## config.mk

```make
export PLATFORM = asap7
export DESIGN_NAME = sba_initiator
export DESIGN_NICKNAME = d
export VERILOG_FILES = /design/src/rtl/sba_initiator.sv
export SDC_FILE = /design/constraint.sdc
export NUM_CORES = 1
export LEC_CHECK = 0
export BUFFER_PORTS_ARGS = -buffer_cell BUFx2_ASAP7_75t_R
export CAP_MARGIN = 30
export CORE_MARGIN = 1.2
export CORE_UTILIZATION = 49
export CORNER = TC
export DETAILED_ROUTE_END_ITERATION = 16
export PLACE_DENSITY = 0.86
export SYNTH_ARGS = -nofsm -noshare
export SYNTH_HDL_FRONTEND = slang
export SYNTH_SLANG_ARGS = --single-unit
```

## constraint.sdc

```tcl
# times in ps, capacitances in fF
create_clock -name i_clk -period 415 [get_ports i_clk]
set_input_delay 62.25 -clock i_clk [delete_from_list [all_inputs] [get_ports i_clk]]
set_output_delay 62.25 -clock i_clk [all_outputs]
set_load 0.5 [all_outputs]
```

## src/rtl/sba_initiator.sv

```systemverilog
// sba_initiator: command-driven SBA bus master issuing single/burst beats with per-beat responses and ack timeout
module sba_initiator #(
  parameter logic [15:0] ADDR_STEP = 16'd4,
  parameter int unsigned TIMEOUT = 255
) (
  input  logic        i_clk,
  input  logic        i_rst,
  input  logic        i_cmd_valid,
  output logic        o_cmd_ready,
  input  logic [15:0] i_cmd_addr,
  input  logic [3:0]  i_cmd_we,
  input  logic [31:0] i_cmd_data,
  input  logic [7:0]  i_cmd_len,
  output logic        o_rsp_valid,
  input  logic        i_rsp_ready,
  output logic [31:0] o_rsp_data,
  output logic        o_rsp_err,
  output logic        o_rsp_last,
  output logic [15:0] o_ext_addr,
  output logic        o_ext_stb,
  output logic [3:0]  o_ext_we,
  input  logic        i_ext_ack,
  output logic [31:0] o_ext_dat_w,
  input  logic [31:0] i_ext_dat_r
);
  typedef enum logic [1:0] {IDLE, REQ, RSP} state_t;
  state_t state, state_n;
  logic [15:0] addr;
  logic [3:0]  we;
  logic [31:0] dat;
  logic [7:0]  beat;
  logic [31:0] tcnt;
  logic [31:0] rdata;
  logic        err;
  logic        timeout;
  logic        done;
  assign timeout = (TIMEOUT != 0) && (tcnt == TIMEOUT - 1);
  assign done = err || (beat == 8'd0);
  assign o_cmd_ready = state == IDLE;
  assign o_ext_stb = state == REQ;
  assign o_rsp_valid = state == RSP;
  assign o_rsp_data = rdata;
  assign o_rsp_err = err;
  assign o_rsp_last = (state == RSP) && done;
  assign o_ext_addr = addr;
  assign o_ext_we = we;
  assign o_ext_dat_w = dat;
  always_ff @(posedge i_clk or posedge i_rst)
    if (i_rst) state <= IDLE;
    else state <= state_n;
  always_comb begin
    state_n = state;
    state_n = state == IDLE ? (i_cmd_valid ? REQ : IDLE)
            : state == REQ  ? ((i_ext_ack || timeout) ? RSP : REQ)
            : (i_rsp_ready ? (done ? IDLE : REQ) : RSP);
  end
  always_ff @(posedge i_clk or posedge i_rst) begin
    if (i_rst) begin
      addr  <= '0;
      we    <= '0;
      dat   <= '0;
      beat  <= '0;
      tcnt  <= '0;
      rdata <= '0;
      err   <= 1'b0;
    end else begin
      if (state == IDLE && i_cmd_valid) begin
        addr  <= i_cmd_addr;
        we    <= i_cmd_we;
        dat   <= i_cmd_data;
        beat  <= i_cmd_len;
        tcnt  <= '0;
        rdata <= '0;
        err   <= 1'b0;
      end
      if (state == REQ) begin
        tcnt <= tcnt + 1;
        if (i_ext_ack) rdata <= (we == 4'd0) ? i_ext_dat_r : 32'd0;
        else if (timeout) begin
          err   <= 1'b1;
          rdata <= '0;
        end
      end
      // next beat: advance address with 16-bit wrap, restart timeout window
      if (state == RSP && i_rsp_ready && !done) begin
        addr <= addr + ADDR_STEP;
        beat <= beat - 8'd1;
        tcnt <= '0;
      end
    end
  end
endmodule

```

## asap7_excerpts/config.mk

```make
# Excerpt of asap7/config.mk
# The design's config.mk overrides what is set with ?=.
export DONT_USE_CELLS          = *x1p*_ASAP7* *xp*_ASAP7*
export DONT_USE_CELLS          += SDF* ICG*
export PLACE_DENSITY ?= 0.60
export MIN_ROUTING_LAYER       ?= M2
export MIN_CLK_ROUTING_LAYER   ?= M4
export MAX_ROUTING_LAYER       ?= M7
```

## asap7_excerpts/tech.lef

```lef
# Excerpt of asap7/lef/asap7_tech_1x_201209.lef
LAYER M2
  TYPE ROUTING ;
  DIRECTION HORIZONTAL ;
  WIDTH 0.018 ;
  PITCH 0.045 0.036 ;
END M2
LAYER M3
  TYPE ROUTING ;
  DIRECTION VERTICAL ;
  PITCH 0.036 ;
  WIDTH 0.018 ;
END M3
LAYER M4
  TYPE ROUTING ;
  DIRECTION HORIZONTAL ;
  PITCH 0.048 ;
  WIDTH 0.024 ;
END M4
LAYER M5
  TYPE ROUTING ;
  DIRECTION VERTICAL ;
  PITCH 0.048 ;
  WIDTH 0.024 ;
END M5
LAYER M6
  TYPE ROUTING ;
  DIRECTION HORIZONTAL ;
  PITCH 0.064 ;
  WIDTH 0.032 ;
END M6
LAYER M7
  TYPE ROUTING ;
  DIRECTION VERTICAL ;
  PITCH 0.064 ;
  WIDTH 0.032 ;
  TYPE ROUTING ;
  DIRECTION VERTICAL ;
END M7
# Excerpt of asap7/lef/asap7sc7p5t_28_R_1x_220121a.lef
SITE asap7sc7p5t
  CLASS CORE ;
  SIZE 0.054 BY 0.270 ;
END asap7sc7p5t
```

## asap7_excerpts/setRC.tcl

```tcl
# Excerpt of asap7/setRC.tcl
# Resistance in kohm and capacitance in fF, per um of wire. Final timing uses extracted values instead.
set_layer_rc -layer M2 -resistance 4.62311E-02 -capacitance 1.84542E-01
set_layer_rc -layer M3 -resistance 3.63251E-02 -capacitance 1.53955E-01
set_layer_rc -layer M4 -resistance 2.03083E-02 -capacitance 1.89434E-01
set_layer_rc -layer M5 -resistance 1.93005E-02 -capacitance 1.71593E-01
set_layer_rc -layer M6 -resistance 1.18619E-02 -capacitance 1.76146E-01
set_layer_rc -layer M7 -resistance 1.25311E-02 -capacitance 1.47030E-01
set_wire_rc -signal -resistance 3.23151E-02 -capacitance 1.73323E-01
set_wire_rc -clock -resistance 5.13971E-02 -capacitance 1.44549E-01
```

## asap7_excerpts/cells.lib

```liberty
/* An excerpt, not the whole library; the values are those that the flow read. It holds, for a
   selection of cell families, the type with the most total area after synthesis (run 1). Some cells
   of the worst setup path after synthesis (run 1) are included. Some of that path's arcs have their
   delay table, with only the index points near the path's slews and loads. Of an arc's conditions,
   only those that set its delay on the path are kept. All files have the units and conditions of
   the first. Everything else is left out. */
/* asap7/lib/NLDM/asap7sc7p5t_AO_RVT_TT_nldm_211120.lib.gz */
library (asap7sc7p5t_AO_RVT_TT_nldm_211120) {
  delay_model : table_lookup;
  capacitive_load_unit (1,ff);
  leakage_power_unit : "1pW";
  time_unit : "1ps";
  voltage_unit : "1V";
  input_threshold_pct_fall : 50;
  input_threshold_pct_rise : 50;
  nom_temperature : 25;
  nom_voltage : 0.7;
  output_threshold_pct_fall : 50;
  output_threshold_pct_rise : 50;
  slew_lower_threshold_pct_fall : 10;
  slew_lower_threshold_pct_rise : 10;
  slew_upper_threshold_pct_fall : 90;
  slew_upper_threshold_pct_rise : 90;
  operating_conditions (PVT_0P7V_25C) {
    process : 1;
    temperature : 25;
    voltage : 0.7;
  }
  cell (AO22x1_ASAP7_75t_R) {
    area : 0.13122;
    leakage_power () {
      value : 109.675;
    }
    pin (Y) {
      direction : output;
      function : "(A1 * A2) + (B1 * B2)";
    }
    pin (A1) {
      direction : input;
      capacitance : 0.373286;
    }
    pin (A2) {
      direction : input;
      capacitance : 0.408576;
    }
    pin (B1) {
      direction : input;
      capacitance : 0.396932;
    }
    pin (B2) {
      direction : input;
      capacitance : 0.423442;
    }
  }
}
/* asap7/lib/NLDM/asap7sc7p5t_INVBUF_RVT_TT_nldm_220122.lib.gz */
library (asap7sc7p5t_INVBUF_RVT_TT_nldm_211120) {
  lu_table_template (delay_template_7x7_x1) {
    variable_1 : input_net_transition;
    variable_2 : total_output_net_capacitance;
  }
  cell (BUFx6f_ASAP7_75t_R) {
    area : 0.1458;
    pin (Y) {
      direction : output;
      function : "A";
      timing () {
        related_pin : "A";
        timing_sense : positive_unate;
        timing_type : combinational;
        cell_fall (delay_template_7x7_x1) {
          index_1 ("5, 10, 20, 40, 80");
          index_2 ("2.88, 5.76, 11.52");
          values ( \
            "15.8558, 18.1043, 21.8641", \
            "17.6858, 19.9362, 23.7036", \
            "21.2604, 23.4789, 27.2467", \
            "27.2737, 29.6023, 33.501", \
            "35.5785, 38.1133, 42.1747" \
          );
        }
      }
    }
    pin (A) {
      direction : input;
      capacitance : 1.20287;
    }
  }
  cell (INVx1_ASAP7_75t_R) {
    area : 0.04374;
    leakage_power () {
      value : 51.1588;
    }
    pin (Y) {
      direction : output;
      function : "!A";
    }
    pin (A) {
      direction : input;
      capacitance : 0.619928;
    }
  }
}
/* asap7/lib/NLDM/asap7sc7p5t_OA_RVT_TT_nldm_211120.lib.gz */
library (asap7sc7p5t_OA_RVT_TT_nldm_211120) {
  lu_table_template (delay_template_7x7_x1) {
    variable_1 : input_net_transition;
    variable_2 : total_output_net_capacitance;
  }
  cell (OAI21x1_ASAP7_75t_R) {
    area : 0.11664;
    pin (Y) {
      direction : output;
      function : "(!A1 * !A2) + (!B)";
      timing () {
        related_pin : "B";
        timing_sense : negative_unate;
        timing_type : combinational;
        when : "(!A1 * A2)";
        cell_rise (delay_template_7x7_x1) {
          index_1 ("5, 10, 20");
          index_2 ("0.72, 1.44");
          values ( \
            "5.88369, 7.38164", \
            "7.60253, 9.22537", \
            "10.0604, 12.2765" \
          );
        }
      }
    }
    pin (A1) {
      direction : input;
      capacitance : 1.1124;
    }
    pin (A2) {
      direction : input;
      capacitance : 0.952497;
    }
    pin (B) {
      direction : input;
      capacitance : 1.25069;
    }
  }
}
/* asap7/lib/NLDM/asap7sc7p5t_SEQ_RVT_TT_nldm_220123.lib */
library (asap7sc7p5t_SEQ_RVT_TT_nldm_220123) {
  lu_table_template (delay_template_7x7) {
    variable_1 : input_net_transition;
    variable_2 : total_output_net_capacitance;
  }
  cell (DFFASRHQNx1_ASAP7_75t_R) {
    area : 0.37908;
    leakage_power () {
      value : 288.555;
    }
    pin (QN) {
      direction : output;
      function : "IQN";
      timing () {
        related_pin : "CLK";
        timing_sense : non_unate;
        timing_type : rising_edge;
        cell_fall (delay_template_7x7) {
          index_1 ("5, 10, 20");
          index_2 ("1.44, 2.88, 5.76");
          values ( \
            "58.133, 67.2161, 80.6453", \
            "59.8579, 68.9454, 82.3745", \
            "63.2169, 72.3062, 85.7377" \
          );
        }
      }
    }
    pin (CLK) {
      direction : input;
      capacitance : 0.462899;
    }
    pin (D) {
      direction : input;
      capacitance : 0.561679;
    }
    pin (RESETN) {
      direction : input;
      capacitance : 0.73979;
    }
    pin (SETN) {
      direction : input;
      capacitance : 1.07945;
    }
    ff (IQN,IQNN) {
      clear : "!SETN";
      clocked_on : "CLK";
      next_state : "!D";
      preset : "!RESETN";
    }
  }
}
/* asap7/lib/NLDM/asap7sc7p5t_SIMPLE_RVT_TT_nldm_211120.lib.gz */
library (asap7sc7p5t_SIMPLE_RVT_TT_nldm_211120) {
  lu_table_template (delay_template_7x7_x1) {
    variable_1 : input_net_transition;
    variable_2 : total_output_net_capacitance;
  }
  cell (OR2x2_ASAP7_75t_R) {
    area : 0.08748;
    leakage_power () {
      value : 150.186;
    }
    pin (Y) {
      direction : output;
      function : "(A) + (B)";
    }
    pin (A) {
      direction : input;
      capacitance : 0.506717;
    }
    pin (B) {
      direction : input;
      capacitance : 0.520764;
    }
  }
  cell (OR3x1_ASAP7_75t_R) {
    area : 0.08748;
    pin (Y) {
      direction : output;
      function : "(A) + (B) + (C)";
      timing () {
        related_pin : "A";
        timing_sense : positive_unate;
        timing_type : combinational;
        cell_fall (delay_template_7x7_x1) {
          index_1 ("10, 20");
          index_2 ("0.72, 1.44");
          values ( \
            "26.7856, 30.3813", \
            "29.6559, 33.2429" \
          );
        }
      }
    }
    pin (A) {
      direction : input;
      capacitance : 0.591509;
    }
    pin (B) {
      direction : input;
      capacitance : 0.553062;
    }
    pin (C) {
      direction : input;
      capacitance : 0.553348;
    }
  }
  cell (OR4x1_ASAP7_75t_R) {
    area : 0.10206;
    pin (Y) {
      direction : output;
      function : "(A) + (B) + (C) + (D)";
      timing () {
        related_pin : "B";
        timing_sense : positive_unate;
        timing_type : combinational;
        cell_fall (delay_template_7x7_x1) {
          index_1 ("5, 10, 20");
          index_2 ("0.72, 1.44");
          values ( \
            "34.338, 38.4063", \
            "35.3552, 39.434", \
            "37.5363, 41.6042" \
          );
        }
      }
      timing () {
        related_pin : "C";
        timing_sense : positive_unate;
        timing_type : combinational;
        cell_fall (delay_template_7x7_x1) {
          index_1 ("10, 20, 40");
          index_2 ("0.72, 1.44, 2.88");
          values ( \
            "37.0221, 41.0928, 47.6996", \
            "39.0437, 43.1296, 49.7185", \
            "42.902, 46.9748, 53.553" \
          );
        }
      }
    }
    pin (A) {
      direction : input;
      capacitance : 0.596175;
    }
    pin (B) {
      direction : input;
      capacitance : 0.551855;
    }
    pin (C) {
      direction : input;
      capacitance : 0.547777;
    }
    pin (D) {
      direction : input;
      capacitance : 0.567232;
    }
  }
}
```

Cells and area after synthesis (run 1), for the excerpt's cell types
{"cell": "DFFASRHQNx1", "count": 127, "area_um2": 48.143}
{"cell": "INVx1", "count": 121, "area_um2": 5.293}
{"cell": "AO22x1", "count": 32, "area_um2": 4.199}
{"cell": "OR2x2", "count": 48, "area_um2": 4.199}
{"cell": "OR4x1", "count": 19, "area_um2": 1.939}
{"cell": "OR3x1", "count": 20, "area_um2": 1.750}
{"cell": "OAI21x1", "count": 13, "area_um2": 1.516}
{"cell": "BUFx6f", "count": 3, "area_um2": 0.437}
{"cell": "other types (28)", "count": 249, "area_um2": 25.107}
{"cell": "total", "count": 632, "area_um2": 92.583}

Slew, load and delay along the worst setup path after synthesis (run 1)
No wires, ideal clock.
{"block": "synth_launch", "path_type": "flip-flop to flip-flop", "launch_clock_arrival_ps": 0.0}
{"cell": "DFFASRHQNx1", "pins": "CLK -> QN", "edges": "rise -> fall", "in_slew_ps": 0.0, "fanout": 5, "load_cap_fF": 3.91, "cell_delay_ps": 70.3}
{"cell": "OR4x1", "pins": "A -> Y", "edges": "fall -> fall", "in_slew_ps": 44.7, "fanout": 1, "load_cap_fF": 1.20, "cell_delay_ps": 44.4}
{"cell": "BUFx6f", "pins": "A -> Y", "edges": "fall -> fall", "in_slew_ps": 17.9, "fanout": 9, "load_cap_fF": 5.30, "cell_delay_ps": 22.4}
{"cell": "OR3x1", "pins": "A -> Y", "edges": "fall -> fall", "in_slew_ps": 10.8, "fanout": 1, "load_cap_fF": 1.20, "cell_delay_ps": 29.4}
{"cell": "BUFx6f", "pins": "A -> Y", "edges": "fall -> fall", "in_slew_ps": 15.2, "fanout": 10, "load_cap_fF": 7.11, "cell_delay_ps": 22.7}
{"cell": "OR4x1", "pins": "C -> Y", "edges": "fall -> fall", "in_slew_ps": 12.8, "fanout": 2, "load_cap_fF": 1.67, "cell_delay_ps": 42.7}
{"cell": "BUFx6f", "pins": "A -> Y", "edges": "fall -> fall", "in_slew_ps": 20.7, "fanout": 10, "load_cap_fF": 8.41, "cell_delay_ps": 25.4}
{"cell": "OR4x1", "pins": "B -> Y", "edges": "fall -> fall", "in_slew_ps": 14.4, "fanout": 1, "load_cap_fF": 1.25, "cell_delay_ps": 39.3}
{"cell": "OAI21x1", "pins": "B -> Y", "edges": "fall -> rise", "in_slew_ps": 18.0, "fanout": 1, "load_cap_fF": 0.56, "cell_delay_ps": 9.1}
{"block": "synth_capture", "arrival_time_ps": 305.7, "t_required_ps": 389.9, "setup_slack_ps": 84.2}

==> impl_metrics.toml, run 1 <==
[run_status]
outcome = "completed"

[drt]
wl_m2_um = 736
route.detailed.drc = 0
drt_iter0_markers = 211
wl_per_cell_um = 2.00
via_count = 7624
antenna_left = 0
viasPerCell = 6.76
drt_pass1_iterations = 6
wl_m4_um = 317
drt-total-wl_um = 2250
dr_wl_m3_um = 1070

[power_and_ir_drop]
ir_drop_mv = 4.04
total_power_mw = 1.49
p_per_area_mw_per_mm2 = 12000
cellLeakagePower_nw = 88.0

[die]
io_pins = 186
die_x_um = 16.1
dieArea_um2 = 261
die_height_um = 16.1
rows = 50
core_area_um2 = 184
start_util_pct = 50.2

[placement]
numPortBuffers = 185
dp_slack_ps = 56.6
dp_hpwl_um = 1550
place_congestion = 0.572

[setup_path]
reg2reg_from = "beat[0]$_DFFE_PP0P_"
worst_ep_required_time_ps = 353
r2r-end = "beat[7]$_DFFE_PP0P_"
crit_arrival_ps = 334
critPathLaunchType = "flop"
r2r_setup_slack_ps = 44
critPathLaunch = "state[1]$_DFF_PP0_"
critical_path_class = "flop to output port"
crit_path_max_fanout = 18
r2r_cells = 5
cp-end-kind = "output port"

[timing]
fin_crit_sh_pct = 95.5
relSlewSlack_pct = 43.6
worst_slew_pin_slew_ps = 180
clock.fmax_mhz = 2520
fin_worst_skew_ps = 6.50
setup_viol = 0
grt_setup_unrepaired = "false"
finalMaxSlewViolations = 0
totalNegativeSetupSlack_ps = 0
min_period_ps = 396
setup_ws_ps = 18.8
hold_violations = 0

[cells_and_area]
regArea_um2 = 48.1
drive_gt1_share_pct = 42.4
area_delta_synth_final_pct = 34.6
final_common_cell = "BUFx2"
multi_input_area_um2 = 36.1
mostFrequentLayoutCells = "BUFx2 (258), DFFASRHQNx1 (127), TIEHIx1 (127)"
fillers = 817
nNetsFinal = 1111
diodes = 0

[global_routing]
overflow = 0
grt_pass1_wl_um = 3420
grt_pass1_vias = 6785
grt_max_degree = 49
grt_usage_pct = 10.1

[logic_synthesis]
synth_seq_cells = 127
syn_avg_cell_area_um2 = 0.146
synth_ff_type = "DFFASRHQNx1"
yosysWarnings = 1
seq_area_frac_synth_pct = 52.0
syn-cell-area_um2 = 92.6
yosysUniqueCellTypes = 36
postSynth.asyncResetShare_pct = 100
syn_inst = 632

[clock_network]
ctsResizeCount = 0
clock_path_buffers = 2
clk_pin_slew_ps = 18
clock-sinks = 127
htree_levels = 4
clkLatencyLatePin_ps = 85
root_buffer = "BUFx4"
cts_tree = "done"
cts-buffers-inserted = 17

[worst_hold_path]
hold_class = "input port to asynchronous set/reset pin"

[run]
maxCapViolCount = 0
synth_stat cells (2+ instances only):
master	instances	share of area, %
OAI21x1	13	1.6
OR3x1	20	1.9
AO222x2	8	1.5
OR2x2	48	4.5
BUFx6f	3	0.47
AND4x1	13	1.4
AND2x2	14	1.3
AO221x1	5	0.79
BUFx2	29	2.3
BUFx3	4	0.38
INVx1	121	5.7
NAND2x1	11	1.0
OAI22x1	2	0.31
OA21x2	41	4.5
XOR2x2	3	0.52
AO22x1	32	4.5
AND3x1	15	1.4
AO21x1	41	3.9
AOI211x1	2	0.38
OR5x1	6	0.76
AO32x1	11	1.4
AND5x1	2	0.25
OA211x2	9	1.1
DFFASRHQNx1	127	52
OR4x1	19	2.1
NOR2x1	15	1.4
AOI21x1	9	1.1
layout make-up:
type / instances / area share, %
Tap cell: 100 / 2.34
Timing Repair Buffer: 273 / 16.2
Sequential cell: 127 / 38.6
Tie cell: 127 / 4.46
Clock buffer: 17 / 2.70
Clock inverter: 15 / 2.36
Inverter: 122 / 4.32
Multi-Input combinational cell: 346 / 29.0
flip-flops by register name, summed over array words and instances, names as in the netlist:
name         flops
o_ext_addr      16
state            2
tcnt            32
o_rsp_err        1
o_ext_dat_w     32
o_rsp_data      32
o_ext_we         4
beat             8
worst max-delay path: stages (launching register included):
cell and delay [ps]:
DFFASRHQNx1 90, NAND2x2 27, BUFx3 39, INVx1 18
BUFx3 37, BUFx2 30
cells by family after synthesis:
logic type | count (synthesis) | share of synthesized area (%)
buffers and inverters | 158 | 8.91
and+or+nand+nor | 167 | 16.7
xor gates and xnor gates | 4 | 0.693
DFF | 127 | 52.0
other | 1 | 0.0472
AOI/OAI and AO/OA | 175 | 21.6
power breakdown:
part / total, mW / internal [mW] / switching (mW) / leakage [nW]
Combinational: 0.619 / 0.319 / 0.300 / 60.3
Sequential: 0.493 / 0.428 / 0.0646 / 20.4
Clock: 0.378 / 0.194 / 0.184 / 7.26
Total: 1.49 / 0.941 / 0.549 / 88.0
what timing repair did:
action,in CTS,in global routing
setup buffers,0,3
hold buffers,62,11
endpoints found under the setup margin,0,1
endpoints found under the hold margin,62,11
routing by layer:
layer	GRT usage (%)	share of wire (%)	vias up
M1	-	-	2790
M5	4.04	5.7	0
M3	19.6	47	695
M4	3.23	14	126
M7	0	0	-
M2	23.0	33	4013
M6	0	0	0
worst max-delay path by stage:
stage | endpoint | slack (ps) | cells past startpoint
3_3_place_gp | beat[7]$_DFFE_PP0P_ | 61 | 5
2_1_floorplan | beat[0]$_DFFE_PP0P_ | 11 | 1
5_1_grt | o_ext_stb | 8 | 5
4_1_cts | o_ext_stb | 12 | 6
3_5_place_dp | beat[7]$_DFFE_PP0P_ | 57 | 5
6_report | o_ext_stb | 19 | 5
per-stage QoR:
stage | area (µm²) | hold slack [ps] | instances | util, %
after floorplan | 98.1 | 57.0 | 758 | -
after global placement | 113 | 61.9 | 1019 | 61.1
after detailed placement | 113 | 61.7 | 1019 | 61.1
after CTS | 124 | 0.0199 | 1113 | 67.0
after global routing | 125 | 0.317 | 1127 | 67.6
final | 125 | 1.18 | 1127 | 67.6
(Power assumes the default switching activity.)
==> run 2: changes to the inputs <==
ABC_AREA = 1   (was default)
CORE_UTILIZATION = 51   (was 49)
PLACE_DENSITY = 0.87   (was 0.86)
==> run 2 against run 1 <==
  * Cell count rose by 15%
  * Clock skew rose by 0.36 ps
  * Die area grew 12%
  * First-iteration DRC count decreased by 15%
  * Routed wire length is 12% higher
  * Largest cell class is now multi-input combinational cells
  * Largest power group unchanged
==> impl_metrics.toml, run 2 <==
[timing]
min_period_ps = 356
hold_violations = 0
setup_ws_ps = 58.7
fin_worst_skew_ps = 6.86
clock.fmax_mhz = 2810
worst_slew_pin_slew_ps = 232
relSlewSlack_pct = 27.6
finalMaxSlewViolations = 0
fin_crit_sh_pct = 85.9
grt_setup_unrepaired = "false"
totalNegativeSetupSlack_ps = 0
setup_viol = 0

[drt]
route.detailed.drc = 0
wl_per_cell_um = 1.93
wl_m2_um = 824
wl_m4_um = 353
drt-total-wl_um = 2510
via_count = 8351
drt_pass1_iterations = 4
dr_wl_m3_um = 1240
antenna_left = 0
drt_iter0_markers = 179
viasPerCell = 6.44

[clock_network]
clock-sinks = 127
htree_levels = 4
root_buffer = "BUFx4"
clkLatencyLatePin_ps = 85
cts-buffers-inserted = 17
cts_tree = "done"
clk_pin_slew_ps = 17
ctsResizeCount = 0
clock_path_buffers = 2

[placement]
dp_slack_ps = 64.6
dp_cells = 1185
place_congestion = 0.564
dp_hpwl_um = 1810
numPortBuffers = 185

[cells_and_area]
mostFrequentLayoutCells = "BUFx2 (265), DFFASRHQNx1 (127), TIEHIx1 (127)"
drive_gt1_share_pct = 31.7
fillers = 924
diodes = 0
finalNonFillerCells = 1297
multi_input_area_um2 = 52.8
area_delta_synth_final_pct = 28.8
regArea_um2 = 48.1
final_common_cell = "BUFx2"
nNetsFinal = 1275

[global_routing]
grt_usage_pct = 10.5
overflow = 0
grt_max_degree = 87
busiest_layer = "M2"
grt_pass1_vias = 7860
gr-usage-m3_pct = 21.7
use_m2_pct = 23.6
gr-usage-m4_pct = 3.24
grt_pass1_wl_um = 3960

[power_and_ir_drop]
ir_drop_mv = 5.05
total_power_mw = 1.68
p_per_area_mw_per_mm2 = 11900
cellLeakagePower_nw = 99.0

[setup_path]
critical_path_class = "flop to output port"
crit_arrival_ps = 294
cp-end-kind = "output port"
crit_path_max_fanout = 28
worst_ep_required_time_ps = 353
critPathLaunchType = "flop"

[die]
rows = 53
start_util_pct = 52.5
die_height_um = 17.1
die_x_um = 17.1
dieArea_um2 = 292
io_pins = 186
core_area_um2 = 209

[run]
maxCapViolCount = 0

[logic_synthesis]
synth.top_cell.area_share_pct = 43.8
seq_area_frac_synth_pct = 43.8
synth_seq_cells = 127
synth.largest_area_cell = "DFFASRHQNx1"
postSynth.asyncResetShare_pct = 100
syn_avg_cell_area_um2 = 0.138
yosysUniqueCellTypes = 32
syn_inst = 796
ys_top_cells_by_count = "DFFASRHQNx1 (127), INVx1 (120), NAND2x1 (110), NOR2x1 (108), OAI21x1 (83)"
synth_ff_type = "DFFASRHQNx1"
synth.top_cells.by_area = "DFFASRHQNx1 (44%), OAI21x1 (8.8%), NAND2x1 (8.8%)"
yosysMostFrequentCell = "DFFASRHQNx1"
yosysWarnings = 1
syn-cell-area_um2 = 110

[worst_hold_path]
hold_class = "input port to asynchronous set/reset pin"

[run_status]
outcome = "completed"
## run 2: changes by cell type in the layout (fill, tap and decap cells not counted), moves of 19 or more
| cell | previous run | this run |
|---|---|---|
| AO22x1 | 32 | 0 |
| AOI21x1 | 9 | 29 |
| NAND2x1 | 11 | 110 |
| NOR2x1 | 15 | 108 |
| OA21x2 | 41 | 14 |
| OAI21x1 | 13 | 83 |
| OR2x2 | 48 | 5 |
| OR4x1 | 19 | 0 |
## run 2: power by group
group          total, mW  switching (mW)  internal, mW  leakage [nW]
logic              0.740           0.409         0.331          71.7
clock network      0.382           0.187         0.195          7.35
registers          0.563           0.109         0.454          19.9
total               1.68           0.705         0.980          99.0
## run 2: cell type report
class / instances / area share [%]
clock buffer: 17 / 2.38
inverter: 125 / 3.96
timing repair buffer: 274 / 14.4
sequential: 127 / 34.0
tap: 106 / 2.18
multi-input combinational: 506 / 37.3
tie: 127 / 3.93
clock inverter: 15 / 1.82
## run 2: worst max-delay path, stage by stage, from the launching register on
cell	delay [ps]
DFFASRHQNx1	79
INVx1	20
NOR2x1	15
BUFx3	52
BUFx2	38
## run 2: what timing repair did
action                                 CTS  global route
hold buffers                            71             9
setup buffers                            0             0
endpoints found under the hold margin   71             9
## run 2: per-stage QoR
stage,utilization [%],cell area [µm²],hold slack (ps)
after CTS,67.3,141,0.0352
after floorplan,-,115,54.8
after global routing,67.6,142,0.212
final,67.6,142,0.117
after detailed placement,62.0,130,56.8
after global placement,62.0,130,56.5
## run 2: layer usage
metal	vias up	part of all wire (%)
M6	0	0
M2	4506	33
M5	0	3.4
M3	619	50
M4	94	14
M1	3132	-
M7	-	0
## run 2: logic make-up (layout without fill, tap and decap cells)
logic type                count (synthesis)  after routing  share of synthesized area (%)
AOI/OAI and AO/OA                       185            185                           18.7
xor gates and xnor gates                 15             15                           2.19
buffers and inverters                   162            431                           8.08
DFF                                     127            127                           43.8
other                                     1            127                         0.0398
and+or+nand+nor                         306            306                           27.2
## run 2: worst paths after layout
| kind | depth (start not counted) | startpoint | to | slack, ps |
|---|---|---|---|---|
| max in group asynchronous | 3 | i_rst | beat[6]$_DFFE_PP0P_ | 286 |
| setup / recovery | 4 | state[1]$_DFF_PP0_ | o_ext_stb | 59 |
| hold reg to reg | 1 | o_rsp_data[10]$_DFF_PP0_ | o_rsp_data[10]$_DFF_PP0_ | 56 |
| hold / removal | 2 | i_rst | o_ext_dat_w[21]$_DFFE_PP0P_ | 0.1 |
| min in group i_clk | 3 | i_cmd_len[4] | beat[4]$_DFFE_PP0P_ | 5 |
| setup reg to reg | 7 | beat[0]$_DFFE_PP0P_ | tcnt[1]$_DFFE_PP0P_ | 59 |
==> run 3: changes to the inputs <==
CORE_UTILIZATION = 60   (was 51)
PLACE_DENSITY = 0.95   (was 0.87)
RECOVER_POWER = 50   (was default)
clock period = 420 ps   (was 415 ps; I/O delays follow)
==> run 3 against run 2 <==
  * The run now ends with max-capacitance violations, max-slew violations unresolved
  * Register-to-register slack improved by 3 ps
  * Design area is 1.4% lower
  * Sequential share of layout area increased by 0.47 points
  * Critical endpoint is now tcnt[3]$_DFFE_PP0P_
  * Largest power group unchanged
  * Highest routed layer is now M6
==> impl_metrics.toml, run 3 (synthesis results as in run 2) <==
[power_and_ir_drop]
ir_drop_mv = 5.33
p_per_area_mw_per_mm2 = 12000
total_power_mw = 1.68
cellLeakagePower_nw = 97.8

[global_routing]
grt_usage_pct = 11.8
overflow = 0
grt_max_degree = 94
grt_pass1_vias = 7591
grt_pass1_wl_um = 3830

[drt]
route.detailed.drc = 0
via_count = 8617
drt_iter0_markers = 141
viasPerCell = 6.75
drt-total-wl_um = 2710
antenna_left = 0
drt_pass1_iterations = 4
wl_per_cell_um = 2.12

[clock_network]
cts-buffers-inserted = 17
ctsResizeCount = 0
htree_levels = 4
clkLatencyLatePin_ps = 84
root_buffer = "BUFx4"
clock-sinks = 127
cts_setup_buffers = 0
cts_tree = "done"
clk_pin_slew_ps = 17
cts_hold_buf = 19
clock_path_buffers = 2

[placement]
dp_hpwl_um = 1820
place_congestion = 0.583
numPortBuffers = 185
dp_slack_ps = 72.1
dp_cells = 1177

[cells_and_area]
diodes = 0
final_common_cell = "BUFx2"
area_delta_synth_final_pct = 27.1
drive_gt1_share_pct = 30.9
finalNonFillerCells = 1276
mostFrequentLayoutCells = "BUFx2 (254), DFFASRHQNx1 (127), TIEHIx1 (127)"
nNetsFinal = 1262

[setup_path]
crit_path_max_fanout = 20
critPathLaunchType = "flop"
worst_path_largest_cell_delay_ps = 97
crit_top_cell = "AOI21x1"
crit_arrival_ps = 429
cp-end-kind = "flop"
cp_cell_sequence = "NAND2x2 -> NOR2x2 -> AOI21x1 -> AND2x4 -> AOI21x1 -> NAND2x1 -> OAI21x1"
worst_ep_required_time_ps = 492
slowest_stage = "NAND2x1"
critical_path_class = "flop to flop"
cp.buffers_inverters = 0
path_delay_family = "simple AND/OR/NAND/NOR gates"

[timing]
totalNegativeSetupSlack_ps = 0
relSlewSlack_pct = -59.2
clock.fmax_mhz = 2800
worst_slew_pin_slew_ps = 509
hold_ws_ps = 1.92
min_period_ps = 358
fin_worst_skew_ps = 5.76
hold_violations = 0
setup_viol = 0
setup_ws_ps = 62.5
finalMaxSlewViolations = 59
grt_setup_unrepaired = "false"
fin_crit_sh_pct = 85.1

[die]
dieArea_um2 = 254
die_height_um = 15.9
rows = 49
core_area_um2 = 178
start_util_pct = 61.8
die_x_um = 15.9
io_pins = 186

[run_status]
violations = "max-capacitance violations, max-slew violations"
outcome = "complete, but fails checks"

[run]
maxCapViolCount = 1

[worst_hold_path]
hold_class = "input port to flop"
-- run 3: cell types whose count changed in the layout (fill, tap and decap cells not counted), sizes merged --
cell,delta
BUF,-10
CKINVDC,-3
-- run 3: final cells by class --
type / instances / area, µm²
clock buffer: 20 / 3.92
multi-input combinational: 506 / 52.8
inverter: 125 / 5.57
fill: 650 / 38.3
tap: 98 / 2.86
timing repair buffer: 261 / 19.3
sequential: 127 / 48.1
clock inverter: 12 / 1.46
tie: 127 / 5.55
-- run 3: power by group --
group / switching (mW) / internal, mW
registers: 0.111 / 0.450
clock network: 0.170 / 0.210
logic: 0.411 / 0.325
total: 0.691 / 0.984
-- run 3: path summary, 6_finish.rpt --
check                                   startpoint                          to  slack [ps]  depth (start not counted)
hold reg to reg            o_rsp_data[3]$_DFF_PP0_     o_rsp_data[3]$_DFF_PP0_          56                          1
max in group asynchronous                    i_rst    o_rsp_data[19]$_DFF_PP0_          70                          3
hold / removal                     i_ext_dat_r[21]    o_rsp_data[21]$_DFF_PP0_           2                          3
setup / recovery               beat[0]$_DFFE_PP0P_         tcnt[3]$_DFFE_PP0P_          62                          7
setup reg to reg               beat[0]$_DFFE_PP0P_         tcnt[3]$_DFFE_PP0P_          62                          7
min in group asynchronous                    i_rst  o_ext_dat_w[6]$_DFFE_PP0P_         111                          2
-- run 3: stage by stage --
| step | util (%) | instance area, µm² |
|---|---|---|
| 2_1_floorplan | - | 115 |
| 3_3_place_gp | 72.8 | 130 |
| 3_5_place_dp | 72.8 | 130 |
| 4_1_cts | 76.6 | 136 |
| 5_1_grt | 78.5 | 140 |
| 6_report | 78.5 | 140 |
-- run 3: worst reg2reg max path: stages, from the launching register on --
cell and delay, ps:
DFFASRHQNx1 81, NAND2x2 33, NOR2x2 23, AOI21x1 30, AND2x4 29, AOI21x1 12
NAND2x1 97, OAI21x1 40
-- run 3: per-layer routing --
layer | share of wire (%) | track usage (%) | routed length (µm) | up-vias
M1 | - | - | - | 3106
M2 | 29 | 26.9 | 797 | 4518
M3 | 50 | 24.1 | 1360 | 881
M4 | 17 | 3.47 | 457 | 106
M5 | 3.2 | 3.52 | 88 | 6
M6 | 0.15 | 0 | 4 | 0
M7 | 0 | 0 | 0 | -
